$ cat config.mk
export PLATFORM = ihp-sg13g2
export DESIGN_NAME = nanov_spi_fetch
export DESIGN_NICKNAME = d
export VERILOG_FILES = /design/src/rtl/nanov_spi_fetch.sv
export SDC_FILE = /design/constraint.sdc
export NUM_CORES = 1
export LEC_CHECK = 0
export BUFFER_PORTS_ARGS = -buffer_cell sg13g2_buf_2
export CAP_MARGIN = 20
export CELL_PAD_IN_SITES_DETAIL_PLACEMENT = 1
export CELL_PAD_IN_SITES_GLOBAL_PLACEMENT = 1
export CORE_MARGIN = 20
export CORE_UTILIZATION = 47
export DETAILED_ROUTE_END_ITERATION = 8
export MAX_ROUTING_LAYER = Metal4
export PLACE_DENSITY_LB_ADDON = 0.3
export SLEW_MARGIN = 10
export SYNTH_ARGS = -nofsm -noshare
export SYNTH_HDL_FRONTEND = slang
export SYNTH_SLANG_ARGS = --single-unit
$ cat constraint.sdc
create_clock -name clk -period 1.4 [get_ports clk]
set_clock_uncertainty 0.05 [all_clocks]
set_input_delay 0.28 -clock clk [delete_from_list [all_inputs] [get_ports clk]]
set_output_delay 0.28 -clock clk [all_outputs]
set_load 0.03 [all_outputs]
$ cat src/rtl/nanov_spi_fetch.sv
// SPI flash instruction fetcher: issues READ (or FAST READ when NANOV_FETCH_FAST_READ_EN
// is defined) and streams little-endian 32-bit words through a single output register.
module nanov_spi_fetch (
    input  logic        clk,
    input  logic        rst,
    input  logic        start,
    input  logic [23:0] addr,
    output logic [31:0] instr,
    output logic        instr_valid,
    input  logic        instr_ready,
    output logic        busy,
    output logic        spi_cs_n,
    output logic        spi_sck,
    output logic        spi_mosi,
    input  logic        spi_miso
);

    localparam int unsigned WORD_W = 32;
    localparam int unsigned CNT_W  = 5;

    typedef enum logic [2:0] {IDLE, GAP, CMD, ADDR, DUMMY, DATA} state_t;

`ifdef NANOV_FETCH_FAST_READ_EN
    localparam logic [7:0] CMD_BYTE   = 8'h0B;
    localparam state_t     AFTER_ADDR = DUMMY;
`else
    localparam logic [7:0] CMD_BYTE   = 8'h03;
    localparam state_t     AFTER_ADDR = DATA;
`endif

    localparam logic [CNT_W-1:0] GAP_LAST   = CNT_W'(1);
    localparam logic [CNT_W-1:0] CMD_LAST   = CNT_W'(7);
    localparam logic [CNT_W-1:0] ADDR_LAST  = CNT_W'(23);
    localparam logic [CNT_W-1:0] DUMMY_LAST = CNT_W'(7);
    localparam logic [CNT_W-1:0] DATA_LAST  = CNT_W'(31);

    state_t              state_q, state_d;
    logic [CNT_W-1:0]    cnt_q, cnt_d;
    logic [WORD_W-1:0]   tx_q, tx_d;
    logic [WORD_W-1:0]   rx_q, rx_d;
    logic                stall_q, stall_d;
    logic                cs_n_q, cs_n_d;
    logic                sck_q, sck_d;
    logic                mosi_q, mosi_d;
    logic [WORD_W-1:0]   instr_q, instr_d;
    logic                valid_q, valid_d;
    logic                busy_q, busy_d;
    logic [WORD_W-1:0]   tx_word_c;
    logic                word_done_c;
    logic                handshake_c;
    logic                unused_addr_lsbs;

    // Word address only; the two byte-offset bits are forced to zero on the wire.
    assign unused_addr_lsbs = ^addr[1:0];
    assign tx_word_c        = {CMD_BYTE, addr[23:2], 2'b00};
    assign handshake_c      = valid_q && instr_ready;

    // Bytes arrive in address order into the top of rx; reverse them for little-endian.
    function automatic logic [WORD_W-1:0] swap_bytes(input logic [WORD_W-1:0] w);
        return {w[7:0], w[15:8], w[23:16], w[31:24]};
    endfunction

    always_comb begin
        state_d     = state_q;
        cnt_d       = cnt_q;
        tx_d        = tx_q;
        rx_d        = rx_q;
        stall_d     = stall_q;
        cs_n_d      = cs_n_q;
        sck_d       = sck_q;
        mosi_d      = mosi_q;
        instr_d     = instr_q;
        valid_d     = valid_q;
        word_done_c = 1'b0;

        if (start) begin
            valid_d = 1'b0;
            stall_d = 1'b0;
            sck_d   = 1'b0;
            cnt_d   = '0;
            rx_d    = '0;
            if (state_q == IDLE) begin
                state_d = CMD;
                cs_n_d  = 1'b0;
                mosi_d  = tx_word_c[WORD_W-1];
                tx_d    = {tx_word_c[WORD_W-2:0], 1'b0};
            end else begin
                state_d = GAP;
                cs_n_d  = 1'b1;
                mosi_d  = 1'b0;
                tx_d    = tx_word_c;
            end
        end else begin
            case (state_q)
                GAP: begin
                    if (cnt_q == GAP_LAST) begin
                        state_d = CMD;
                        cnt_d   = '0;
                        cs_n_d  = 1'b0;
                        mosi_d  = tx_q[WORD_W-1];
                        tx_d    = {tx_q[WORD_W-2:0], 1'b0};
                    end else begin
                        cnt_d = cnt_q + CNT_W'(1);
                    end
                end
                CMD, ADDR, DUMMY, DATA: begin
                    if (!sck_q) begin
                        // A stalled word keeps SCK parked in its low phase.
                        if (!stall_q) sck_d = 1'b1;
                    end else begin
                        sck_d  = 1'b0;
                        mosi_d = tx_q[WORD_W-1];
                        tx_d   = {tx_q[WORD_W-2:0], 1'b0};
                        cnt_d  = cnt_q + CNT_W'(1);
                        case (state_q)
                            CMD: if (cnt_q == CMD_LAST) begin
                                state_d = ADDR;
                                cnt_d   = '0;
                            end
                            ADDR: if (cnt_q == ADDR_LAST) begin
                                state_d = AFTER_ADDR;
                                cnt_d   = '0;
                            end
                            DUMMY: if (cnt_q == DUMMY_LAST) begin
                                state_d = DATA;
                                cnt_d   = '0;
                            end
                            default: begin
                                rx_d        = {rx_q[WORD_W-2:0], spi_miso};
                                word_done_c = (cnt_q == DATA_LAST);
                            end
                        endcase
                    end
                end
                default: ;
            endcase

            if (word_done_c) begin
                if (!valid_q || instr_ready) begin
                    instr_d = swap_bytes(rx_d);
                    valid_d = 1'b1;
                end else begin
                    stall_d = 1'b1;
                end
            end else if (handshake_c) begin
                if (stall_q) begin
                    instr_d = swap_bytes(rx_q);
                    stall_d = 1'b0;
                end else begin
                    valid_d = 1'b0;
                end
            end
        end

        busy_d = (state_d != IDLE);
    end

    always_ff @(posedge clk) begin
        if (rst) begin
            state_q <= IDLE;
            cnt_q   <= '0;
            tx_q    <= '0;
            rx_q    <= '0;
            stall_q <= 1'b0;
            cs_n_q  <= 1'b1;
            sck_q   <= 1'b0;
            mosi_q  <= 1'b0;
            instr_q <= '0;
            valid_q <= 1'b0;
            busy_q  <= 1'b0;
        end else begin
            state_q <= state_d;
            cnt_q   <= cnt_d;
            tx_q    <= tx_d;
            rx_q    <= rx_d;
            stall_q <= stall_d;
            cs_n_q  <= cs_n_d;
            sck_q   <= sck_d;
            mosi_q  <= mosi_d;
            instr_q <= instr_d;
            valid_q <= valid_d;
            busy_q  <= busy_d;
        end
    end

    assign instr       = instr_q;
    assign instr_valid = valid_q;
    assign busy        = busy_q;
    assign spi_cs_n    = cs_n_q;
    assign spi_sck     = sck_q;
    assign spi_mosi    = mosi_q;

endmodule

Word-level counts from Yosys, hierarchy flattened
Cells that the tools add are included.
{"block": "op_classes", "n_reduce_logical": 22, "mux": 47, "n_bitwise": 1, "eq_ne": 16, "add_sub_neg": 1}
{"operator": "32-bit two-way mux", "count": 10}
{"operator": "32-bit case mux with 2 select lines", "count": 1}
{"operator": "27-bit two-way mux", "count": 1}
{"operator": "5-bit two-way mux", "count": 4}
{"operator": "5-bit case mux with 2 select lines", "count": 2}
{"operator": "1-bit two-way mux", "count": 19}
{"operator": "3-bit two-way mux", "count": 6}
{"operator": "5-bit == test, second input constant", "count": 2}
{"operator": "2-bit nonzero test", "count": 5}
{"operator": "3-bit case mux with 3 select lines", "count": 1}
{"operator": "3-bit AND reduction", "count": 3}
{"operator": "2-bit inequality test, second input constant", "count": 4}
{"operator": "3-bit by 2-bit == test with 1-bit output, second input constant", "count": 2}
{"operator": "3-bit == test, second input constant", "count": 2}
{"operator": "3-bit inequality test, second input constant", "count": 2}
{"operator": "3-bit case mux with 2 select lines", "count": 1}
{"operator": "2-bit AND reduction", "count": 3}
{"operator": "3-bit nonzero test", "count": 2}
{"operator": "5-bit by 1-bit adder with 5-bit output, second input constant", "count": 1}
{"operator": "5-bit by 1-bit == test with 1-bit output, second input constant", "count": 1}
{"operator": "5-bit by 3-bit == test with 1-bit output, second input constant", "count": 1}
{"operator": "4-bit AND reduction", "count": 1}
{"operator": "2-bit OR reduction", "count": 2}
{"operator": "4-bit OR reduction", "count": 1}
{"operator": "other kinds (10)", "count": 10}
{"block": "totals", "input_bits": 29, "wordCells": 98, "output_inout_bits": 37, "reg_bits": 110}

Logic depth before layout (Yosys ltp)
Gate-level depths: netlist of the first run.
{"block": "depth", "ltp_word": 8, "ltp_mapped": 9, "mapped_depth_nobuf": 5}

Least setup slack after synthesis of the first run
Ideal clock, no wire load.
{"block": "synth_path", "path_kind": "register to register", "start": "reg sck_q (netlist: spi_sck)", "end": "reg instr_q[15] (netlist: instr[15])", "setup_slack_ps": 91, "setup_ps": 126, "stages_incl_launch_ff": 10, "path_buffers": 4, "arrival_time_ps": 1134, "path_cell_list": "dfrbpq_1 buf_8 nor2b_2 nand4_1 buf_4 a21o_1 buf_2 buf_2 nor2_1 nor3_1"}
{"block": "synth_between", "elab_chain_cells": 5, "word_cells_on_any_way": 11, "classes_between": "eq/ne (1); mux (7); reduce/logical (3)"}
{"item": "start: declaration", "line": "43", "source": "logic sck_q, sck_d;"}
{"item": "start signal: assignment", "line": "178", "source": "sck_q <= sck_d;"}
{"item": "1-bit two-way mux", "line": "107", "source": "if (!sck_q) begin"}
{"item": "1-bit two-way mux", "line": "94", "source": "case (state_q)"}
{"item": "1-bit two-way mux", "line": "76", "source": "if (start) begin"}
{"item": "2-bit inequality test (no line) or 2-bit nonzero test (tied branches)"}
{"item": "4-bit AND reduction (no line)"}
{"item": "end signal: assignment", "line": "180", "source": "instr_q <= instr_d;"}
{"item": "end: declaration", "line": "45", "source": "logic [WORD_W-1:0] instr_q, instr_d;"}
Several ways; a longest one is shown, not always the timed one. The select of a mux whose other input is x is not followed.
A chain may end at the register's enable or synchronous reset.

Worst setup path in the final report of the first run
{"block": "layout_path", "start": "reg cnt_q[4]", "end": "reg instr_q[6] (netlist: instr[6])"}
{"block": "layout_between", "elab_chain_cells": 7, "word_cells_on_any_way": 10, "classes_between": "eq/ne (2); mux (5); reduce/logical (3)"}
{"item": "start: declaration", "line": "38", "source": "logic [CNT_W-1:0] cnt_q, cnt_d;"}
{"item": "start signal: assignment", "line": "173", "source": "cnt_q <= cnt_d;"}
{"item": "5-bit == test (*)", "line": "130", "source": "word_done_c = (cnt_q == DATA_LAST);"}
{"item": "1-bit two-way mux (*)", "line": "115", "source": "case (state_q)"}
{"item": "1-bit two-way mux (*)", "line": "107"}
{"item": "1-bit two-way mux (*)", "line": "94"}
{"item": "1-bit two-way mux (*)", "line": "76"}
{"item": "2-bit inequality test (no line) or 2-bit nonzero test (tied branches)"}
{"item": "4-bit AND reduction (no line)"}
Mark *: on every way between the ends. The rest lies on a longest branch, timed or not. The select of a mux whose other input is x is not followed.

==> results of run 1 <==
## final cells by class
class / instances / area [um^2]
clock buffer: 17 / 749
multi-input combinational: 476 / 4360
tie: 108 / 784
timing repair buffer: 151 / 1310
sequential: 108 / 5290
clock inverter: 4 / 21.8
fill: 1458 / 8630
inverter: 5 / 27.2
## critical path: cells and delay by family, from the launching register on
family | cells | cell delay, ns
flip-flops | 1 | 0.20
AND/OR/NAND/NOR | 4 | 0.44
multiplexers | 1 | 0.17
buffers and inverters | 3 | 0.36
## state kept, by name, indices dropped and copies added, names as in the netlist
register / count
instr: 32
spi_cs_n: 1
stall_q: 1
instr_valid: 1
busy: 1
state_q: 3
tx_q: 30
cnt_q: 5
spi_mosi: 1
spi_sck: 1
rx_q: 32
## what timing repair did
action                                 CTS  global route
setup endpoints to repair               14            60
setup buffers                            2            10
endpoints found under the hold margin    0             0
pin swaps                                3             2
gates resized for setup                  1             8
## metal layers
layer   wire length [um]  up-vias
Metal1                 -     2575
Metal5                 0        -
Metal2             12100     2171
Metal4               817        0
Metal3              8250      110
## synth_stat cells, types with 3 or more instances
library cell / instances
nand2_1: 145
dfrbpq_1: 108
nor2_1: 78
a21oi_1: 52
nor3_1: 41
mux2_1: 33
o21ai_1: 33
nand3_1: 31
buf_1: 30
buf_2: 11
buf_8: 10
or2_1: 10
nor2b_1: 8
and2_1: 7
a22oi_1: 5
inv_1: 5
nand4_1: 5
and4_1: 3
nand2b_1: 3
## power by group through the flow
stage	Clock (uW)	Combinational [uW]	Sequential, uW
2_1_floorplan	0	251	4310
3_3_place_gp	0	333	4310
3_5_place_dp	0	348	4310
4_1_cts	2630	353	4270
5_1_grt	2750	424	4270
6_report	2580	374	4270
## how the worst min path moves through the flow
stage	to	slack, ns	cells past startpoint
6_report	rx_q[0]	0.13	3
5_1_grt	tx_q[2]	0.13	3
4_1_cts	rx_q[0]	0.12	3
3_5_place_dp	tx_q[8]	0.23	2
3_3_place_gp	tx_q[8]	0.22	2
2_1_floorplan	tx_q[12]	0.21	2
## stage by stage
stage | setup slack (ns) | std cells | instance area [um^2] | hold WS (ns) | power [uW]
after floorplan | 0.0907 | 751 | 11100 | 0.211 | 4560
after global placement | 0.0690 | 836 | 11600 | 0.224 | 4640
after detailed placement | -0.0464 | 836 | 11600 | 0.227 | 4660
after CTS | 0.0179 | 859 | 12400 | 0.120 | 7260
after global routing | -0.0471 | 869 | 12500 | 0.126 | 7450
final | 0.0391 | 869 | 12500 | 0.127 | 7230
## cell families after synthesis
kind of cell | share of synthesized area
AO/OA/AOI/OAI | 0.0869
XOR/XNOR | 0.00564
buffers and inverters | 0.0636
flip-flops | 0.514
multiplexers | 0.0582
other | 0.000705
AND/OR/NAND/NOR | 0.271
==> impl_metrics.csv, run 1 <==
group,metric,value,unit
power,cellInternalPower,6100,uW
setup_path,cp_slowest_cell,"dfrbpq_1",
global_routing,busiest_layer,"Metal2",
finish,final_common_cell,"nand2_1",
global_routing,globalRoutemetal4Util,0.000503,
drt,ant_nets,0,
clocking,path_clk_slew,0.03,ns
setup_path,rrSetupSlack,0.04,ns
setup_path,required,1.51,ns
global_routing,gr-usage-metal2,0.216,
timing,setup_viol,0,
floorplanning,num_rows,38,
clocking,root_buffer,"buf_8",
synth,yosys_warnings,1,
setup_path,max_stage_delay,0.20,ns
setup_path,end_kind,"register",
setup_path,worst_setup_path_start_kind,"register",
timing,fin_crit_sh,0.972,
synth,synthTopCellsByArea,"dfrbpq_1 (51%), nand2_1 (10%), mux2_1 (5.8%)",
drt,drt-vias-per-instance,5.59,
finish,final_core_util,0.592,
placed_design,gp_congestion,0.637,
synth,synth_area,10300,um^2
setup_path,crit_top_cell,"buf_4",
synth,synth_area_leader_cell,"dfrbpq_1",
finish,n_antenna_cell,0,
power,p_leak,0.505,uW
global_routing,grt_pass1_wl,33700,um
clocking,cts_tree,"done",
setup_path,r2r_start,"cnt_q[4]",
synth,synth_seq_cells,108,
floorplanning,ios,66,
finish,syn_to_final_growth,21.8,%
outcome,violations,"max-fanout violations",
setup_path,critPathKind,"reg2reg",
power,clkPwrFrac,0.357,
synth,synth_seq_area_share,0.514,
finish,final_nets,896,
floorplanning,core,21200,um^2
setup_path,r2r_end,"instr[6]",
clocking,cts_made_buffers,17,
drt,drt_iter0_markers,215,
timing,drv_fanout,1,
hold_path,worstHoldStart,"spi_miso",
setup_path,rr_worst_depth,8,
finish,mostFrequentLayoutCells,"nand2_1 (145), dfrbpq_1 (108), tiehi (108)",
power,peakVddDrop,15.1,mV
floorplanning,taps,0,
timing,max_freq,735,MHz
placed_design,dp_hpwl,15400,um
finish,drive_gt1_frac,0.138,
power,switching_share,0.156,
global_routing,grt_start_max_net_pins,17,
setup_path,worstPathCellList,"and4_1 > nand4_1 > buf_4 > buf_4 > buf_2 > mux2_1 > nor2_1 > nor3_1",
setup_path,path_max_fanout,8,
clocking,cts_max_path_buffers,2,
drt,drtPass1Iterations,4,
hold_path,hold_path_class,"in2reg",
global_routing,first_global_vias,5233,
power,p_comb_frac,0.052,
timing,slew_headroom,0.887,
clocking,cts_sinks,108,
clocking,h-tree-depth,4,
drt,routed_wl,21200,um
timing,drv_slew,0,
floorplanning,die-area,35300,um^2
floorplanning,die_w,188,um
global_routing,grt-ovfl-total,0,
power,p_switching,1130,uW
power,seq_power_share,0.591,
floorplanning,start_util,0.486,
outcome,status,"finished with violations",
synth,synth_cell_types,36,
global_routing,antenna_found_initial,0,
floorplanning,die_h,188,um
drt,vias,4856,
global_routing,gr-usage-metal3,0.115,
setup_path,crit_path_start,"cnt_q[4]",
setup_path,arrival,1.47,ns
global_routing,track_usage,0.111,
synth,synth_top_cell_area_share,0.514,
timing,finalSetupTns,0,ns
placed_design,io_buffer_count,63,
timing,tightest_slew,0.283,ns
setup_path,crit_end,"instr[6]",
clocking,ctsHoldBuffers,0,
synth,synth.avg_cell_area,16.0,um^2
drt,route.detailed.drc,0,
timing,hold_viol,0,
drt,post_drt_wl_per_cell,24.4,um
job,maxCapViolCount,0,
synth,syn_inst,644,
timing,layout_min_cycle_time,1.36,ns
clocking,clk-insertion-delay-late,0.30,ns
power,powerDensity,577,nW/um^2
synth,synth_ff_type,"dfrbpq_1",
Note: power is estimated with default switching activity, not from simulation.
==> run 2, diff against run 1 <==
- CORE_UTILIZATION: 47 -> 42
- clock period: 1.4 -> 1.2 ns (I/O delays scaled with it)
==> impl_metrics.csv, run 2 (synthesis results as in run 1) <==
group,metric,value,unit
timing,finalWorstSetupSlack,-0.0586,ns
global_routing,grt_pass1_wl,33800,um
outcome,violations,"max-fanout violations, negative setup slack",
outcome,status,"finished with violations",
job,maxCapViolCount,0,
global_routing,first_global_vias,5305,
floorplanning,taps,0,
power,p_leak,0.608,uW
timing,drv_fanout,1,
setup_path,arrival,1.39,ns
finish,drive_gt1_frac,0.249,
power,peakVddDrop,26.1,mV
setup_path,rr_worst_depth,6,
global_routing,grt_start_max_net_pins,17,
setup_path,worst_setup_path_start_kind,"register",
hold_path,worstHoldStart,"spi_miso",
placed_design,dpl_cell_area,12200,um^2
setup_path,r2r_end,"cnt_q[2]",
timing,tightest_slew,0.257,ns
global_routing,grt-ovfl-total,0,
finish,final_common_cell,"nand2_1",
drt,post_drt_wl_per_cell,24.3,um
setup_path,worstPathCellList,"xor2_1 > buf_2 > a22oi_1 > nand3b_1 > xnor2_1 > nor2_1",
clocking,h-tree-depth,4,
clocking,cts_sinks,108,
placed_design,io_buffer_count,63,
clocking,clk-insertion-delay-late,0.30,ns
timing,slew_headroom,0.898,
drt,route.detailed.drc,0,
placed_design,gp_congestion,0.641,
setup_path,end_kind,"register",
finish,nFillCells,1572,
finish,n_antenna_cell,0,
global_routing,track_usage,0.102,
drt,drtPass1Iterations,4,
timing,setup_viol,32,
placed_design,place_ws,-0.0601,ns
clocking,root_buffer,"buf_8",
setup_path,cp_slowest_cell,"dfrbpq_2",
timing,drv_slew,0,
floorplanning,die_h,197,um
setup_path,max_stage_delay,0.23,ns
timing,rsz0062_at_grt,"true",
floorplanning,start_util,0.436,
setup_path,rrSetupSlack,-0.06,ns
finish,final_nets,931,
hold_path,hold_depth,3,
drt,vias,5056,
floorplanning,num_rows,40,
setup_path,path_max_fanout,6,
timing,fin_crit_sh,1.05,
timing,hold_viol,0,
setup_path,critPathKind,"reg2reg",
floorplanning,die_w,197,um
floorplanning,ios,66,
finish,postLayoutCellArea,13800,um^2
floorplanning,die-area,38600,um^2
drt,ant_nets,0,
power,powerDensity,621,nW/um^2
global_routing,antenna_found_initial,0,
timing,max_freq,795,MHz
clocking,cts_max_path_buffers,2,
finish,mostFrequentLayoutCells,"nand2_1 (144), tiehi (108), dfrbpq_1 (103)",
timing,layout_min_cycle_time,1.26,ns
setup_path,r2r_start,"state_q[2]",
clocking,path_clk_slew,0.03,ns
clocking,cts_tree,"done",
setup_path,required,1.33,ns
drt,drt_iter0_markers,255,
floorplanning,core,23600,um^2
clocking,cts_made_buffers,17,
drt,drt-vias-per-instance,5.59,
drt,routed_wl,22000,um
finish,syn_to_final_growth,34.1,%
hold_path,hold_path_class,"in2reg",
placed_design,dp_hpwl,15700,um
hold_path,whs_endpoint,"rx_q[0]",
==> run 2: cell count changes in the layout (fill, tap and decap cells not counted), sizes merged <==
cell / change
buf: +35
==> run 2: what timing repair did <==
action	in CTS	in global routing
pin swaps	25	45
hold buffers	0	0
gates resized for setup	51	61
setup buffers	4	11
endpoints found under the setup margin	53	63
==> run 2: critical path, delay by kind of cell (launching register included) <==
family	cells	cell delay, ns
buffers and inverters	1	0.14
XOR/XNOR	2	0.31
AND/OR/NAND/NOR	2	0.23
flip-flops	1	0.23
AO/OA/AOI/OAI	1	0.17
==> run 2: how the worst max path moves through the flow <==
| stage | from | to | slack [ns] | cells after the start |
|---|---|---|---|---|
| floorplan | spi_sck | instr[15] | -0.004 | 8 |
| finish | state_q[2] | cnt_q[2] | -0.06 | 6 |
| global route | cnt_q[4] | instr[0] | -0.14 | 8 |
| global placement | start | busy | -0.04 | 7 |
| CTS | cnt_q[4] | instr[17] | -0.05 | 8 |
| detailed placement | start | tx_q[10] | -0.06 | 7 |
==> run 2: final cells by class <==
type                            count  area, um^2  area share
Clock buffer                       17         749      0.0543
Sequential cell                   108        5300       0.384
Tie cell                          108         784      0.0568
Clock inverter                      4        21.8     0.00158
Inverter                            5        27.2     0.00197
Timing Repair Buffer              186        2220       0.161
Multi-Input combinational cell    476        4690       0.340
==> run 2: report_power, final <==
part / internal (uW) / switching (uW)
Sequential: 4960 / 27.8
Combinational: 228 / 300
Clock: 2010 / 1040
Total: 7190 / 1370
==> run 2: metal layers <==
metal	up-vias	routed length (um)	global-route usage
Metal5	-	0	-
Metal3	78	8440	0.106
Metal4	0	556	0.000686
Metal2	2317	13000	0.197
Metal1	2661	-	-
==> run 2: metrics by stage <==
step	utilization	hold WS (ns)	std cells	setup TNS, ns	power [uW]
finish	0.585	0.0883	904	-0.647	8570
global route	0.585	0.0720	904	-5.33	8820
CTS	0.565	0.0615	893	-0.886	8580
detailed placement	0.518	0.231	868	-0.715	5500
global placement	0.518	0.227	868	-0.190	5480
floorplan	-	0.211	751	-0.122	5320
==> run 3, diff against run 2 <==
- CORE_UTILIZATION: 42 -> 35
==> impl_metrics.csv, run 3 (synthesis results as in run 1) <==
group,metric,value,unit
outcome,status,"finished with violations",
outcome,violations,"max-fanout violations",
timing,tightest_slew,0.209,ns
timing,setup_viol,0,
clocking,cts_made_buffers,17,
timing,hold_viol,0,
setup_path,required,1.32,ns
finish,n_antenna_cell,0,
global_routing,track_usage,0.0862,
drt,drt-vias-per-instance,5.31,
floorplanning,die_w,211,um
finish,final_common_cell,"nand2_1",
global_routing,grt-ovfl-total,0,
drt,routed_wl,20800,um
setup_path,end_kind,"register",
global_routing,grt_start_max_net_pins,17,
power,peakVddDrop,12.9,mV
placed_design,dp_hpwl,15600,um
finish,instances_no_fill,901,
floorplanning,taps,0,
job,maxCapViolCount,0,
setup_path,arrival,1.31,ns
timing,finalWorstSetupSlack,0.0149,ns
drt,drt_iter0_markers,183,
floorplanning,num_rows,44,
clocking,clk-insertion-delay-late,0.31,ns
timing,rsz0062_at_grt,"true",
finish,syn_to_final_growth,31.8,%
placed_design,dp.cells,848,
drt,ant_nets,0,
global_routing,first_global_vias,5219,
clocking,cts_tree,"done",
placed_design,io_buffer_count,63,
setup_path,critPathKind,"reg2reg",
global_routing,grt_pass1_wl,33000,um
placed_design,gp_congestion,0.657,
floorplanning,die_h,211,um
floorplanning,ios,66,
clocking,cts_max_path_buffers,2,
setup_path,path_max_fanout,8,
hold_path,hold_path_class,"in2reg",
drt,route.detailed.drc,0,
finish,final_nets,917,
global_routing,antenna_found_initial,0,
floorplanning,start_util,0.362,
timing,drv_slew,0,
drt,drtPass1Iterations,4,
clocking,h-tree-depth,4,
timing,fin_crit_sh,0.988,
timing,max_freq,844,MHz
floorplanning,core,28400,um^2
timing,drv_fanout,1,
timing,layout_min_cycle_time,1.19,ns
clocking,path_clk_slew,0.03,ns
timing,slew_headroom,0.916,
power,p_total,8670,uW
clocking,root_buffer,"buf_8",
clocking,cts_sinks,108,
setup_path,worst_setup_path_start_kind,"register",
power,powerDensity,639,nW/um^2
drt,post_drt_wl_per_cell,23.0,um
finish,final_core_util,0.477,
finish,drive_gt1_frac,0.229,
power,p_leak,0.923,uW
floorplanning,die-area,44700,um^2
placed_design,place_ws,-0.0471,ns
finish,mostFrequentLayoutCells,"nand2_1 (143), tiehi (108), dfrbpq_1 (101)",
drt,vias,4787,
==> run 3: cell types whose count changed in the layout (fill, tap and decap cells not counted), moves of 2 or more <==
cell / previous run / this run
nor3_2: 26 / 17
nor2_1: 37 / 47
nor2_2: 43 / 33
dfrbpq_2: 5 / 7
buf_8: 28 / 24
nor3_1: 16 / 25
dfrbpq_1: 103 / 101
buf_2: 81 / 85
==> run 3: final timing paths <==
check | slack [ns] | cells after the start | to | startpoint
max | 0.01 | 8 | instr[9] | cnt_q[2]
min | 0.08 | 3 | rx_q[0] | spi_miso
min reg2reg | 0.24 | 2 | tx_q[10] | tx_q[10]
max reg2reg | 0.01 | 8 | instr[9] | cnt_q[2]
==> run 3: repair_timing <==
item | in CTS | in global routing
hold buffers | 0 | 0
gates resized for setup | 9 | 90
setup buffers | 2 | 20
pin swaps | 2 | 34
endpoints found under the setup margin | 36 | 76
==> run 3: power by group <==
part,internal (uW),total [uW],switching (uW)
Sequential,4960,4990,28.8
Clock,2110,3180,1070
Combinational,213,501,287
Total,7280,8670,1380
==> run 3: layout make-up <==
class / instances / area (um^2)
Clock buffer: 28 / 829
Sequential cell: 108 / 5300
Inverter: 5 / 27.2
Tie cell: 108 / 784
Clock inverter: 4 / 21.8
Timing Repair Buffer: 172 / 2020
Multi-Input combinational cell: 476 / 4580
Fill cell: 1970 / 14900
==> run 3: stage by stage <==
step | hold WS, ns | setup TNS (ns) | area (um^2)
floorplan | 0.211 | -0.122 | 11100
global placement | 0.226 | -0.0724 | 12000
global route | 0.0730 | -0.620 | 13600
finish | 0.0752 | 0 | 13600
CTS | 0.0607 | -0.241 | 12900
detailed placement | 0.231 | -0.313 | 12000
==> run 3: critical path, stage by stage (launching register included) <==
cell and delay [ns]:
dfrbpq_1 0.19, and4_1 0.16, nand4_1 0.09, buf_4 0.13, a21oi_2 0.10, buf_8 0.12, buf_2 0.09, nor2_1 0.04
nor3_1 0.09
==> run 3: routing by layer <==
layer	vias up	wire, um	GRT usage
Metal1	2636	-	-
Metal2	2096	12100	0.165
Metal3	55	8330	0.0904
Metal4	0	373	0.00158
Metal5	-	0	-
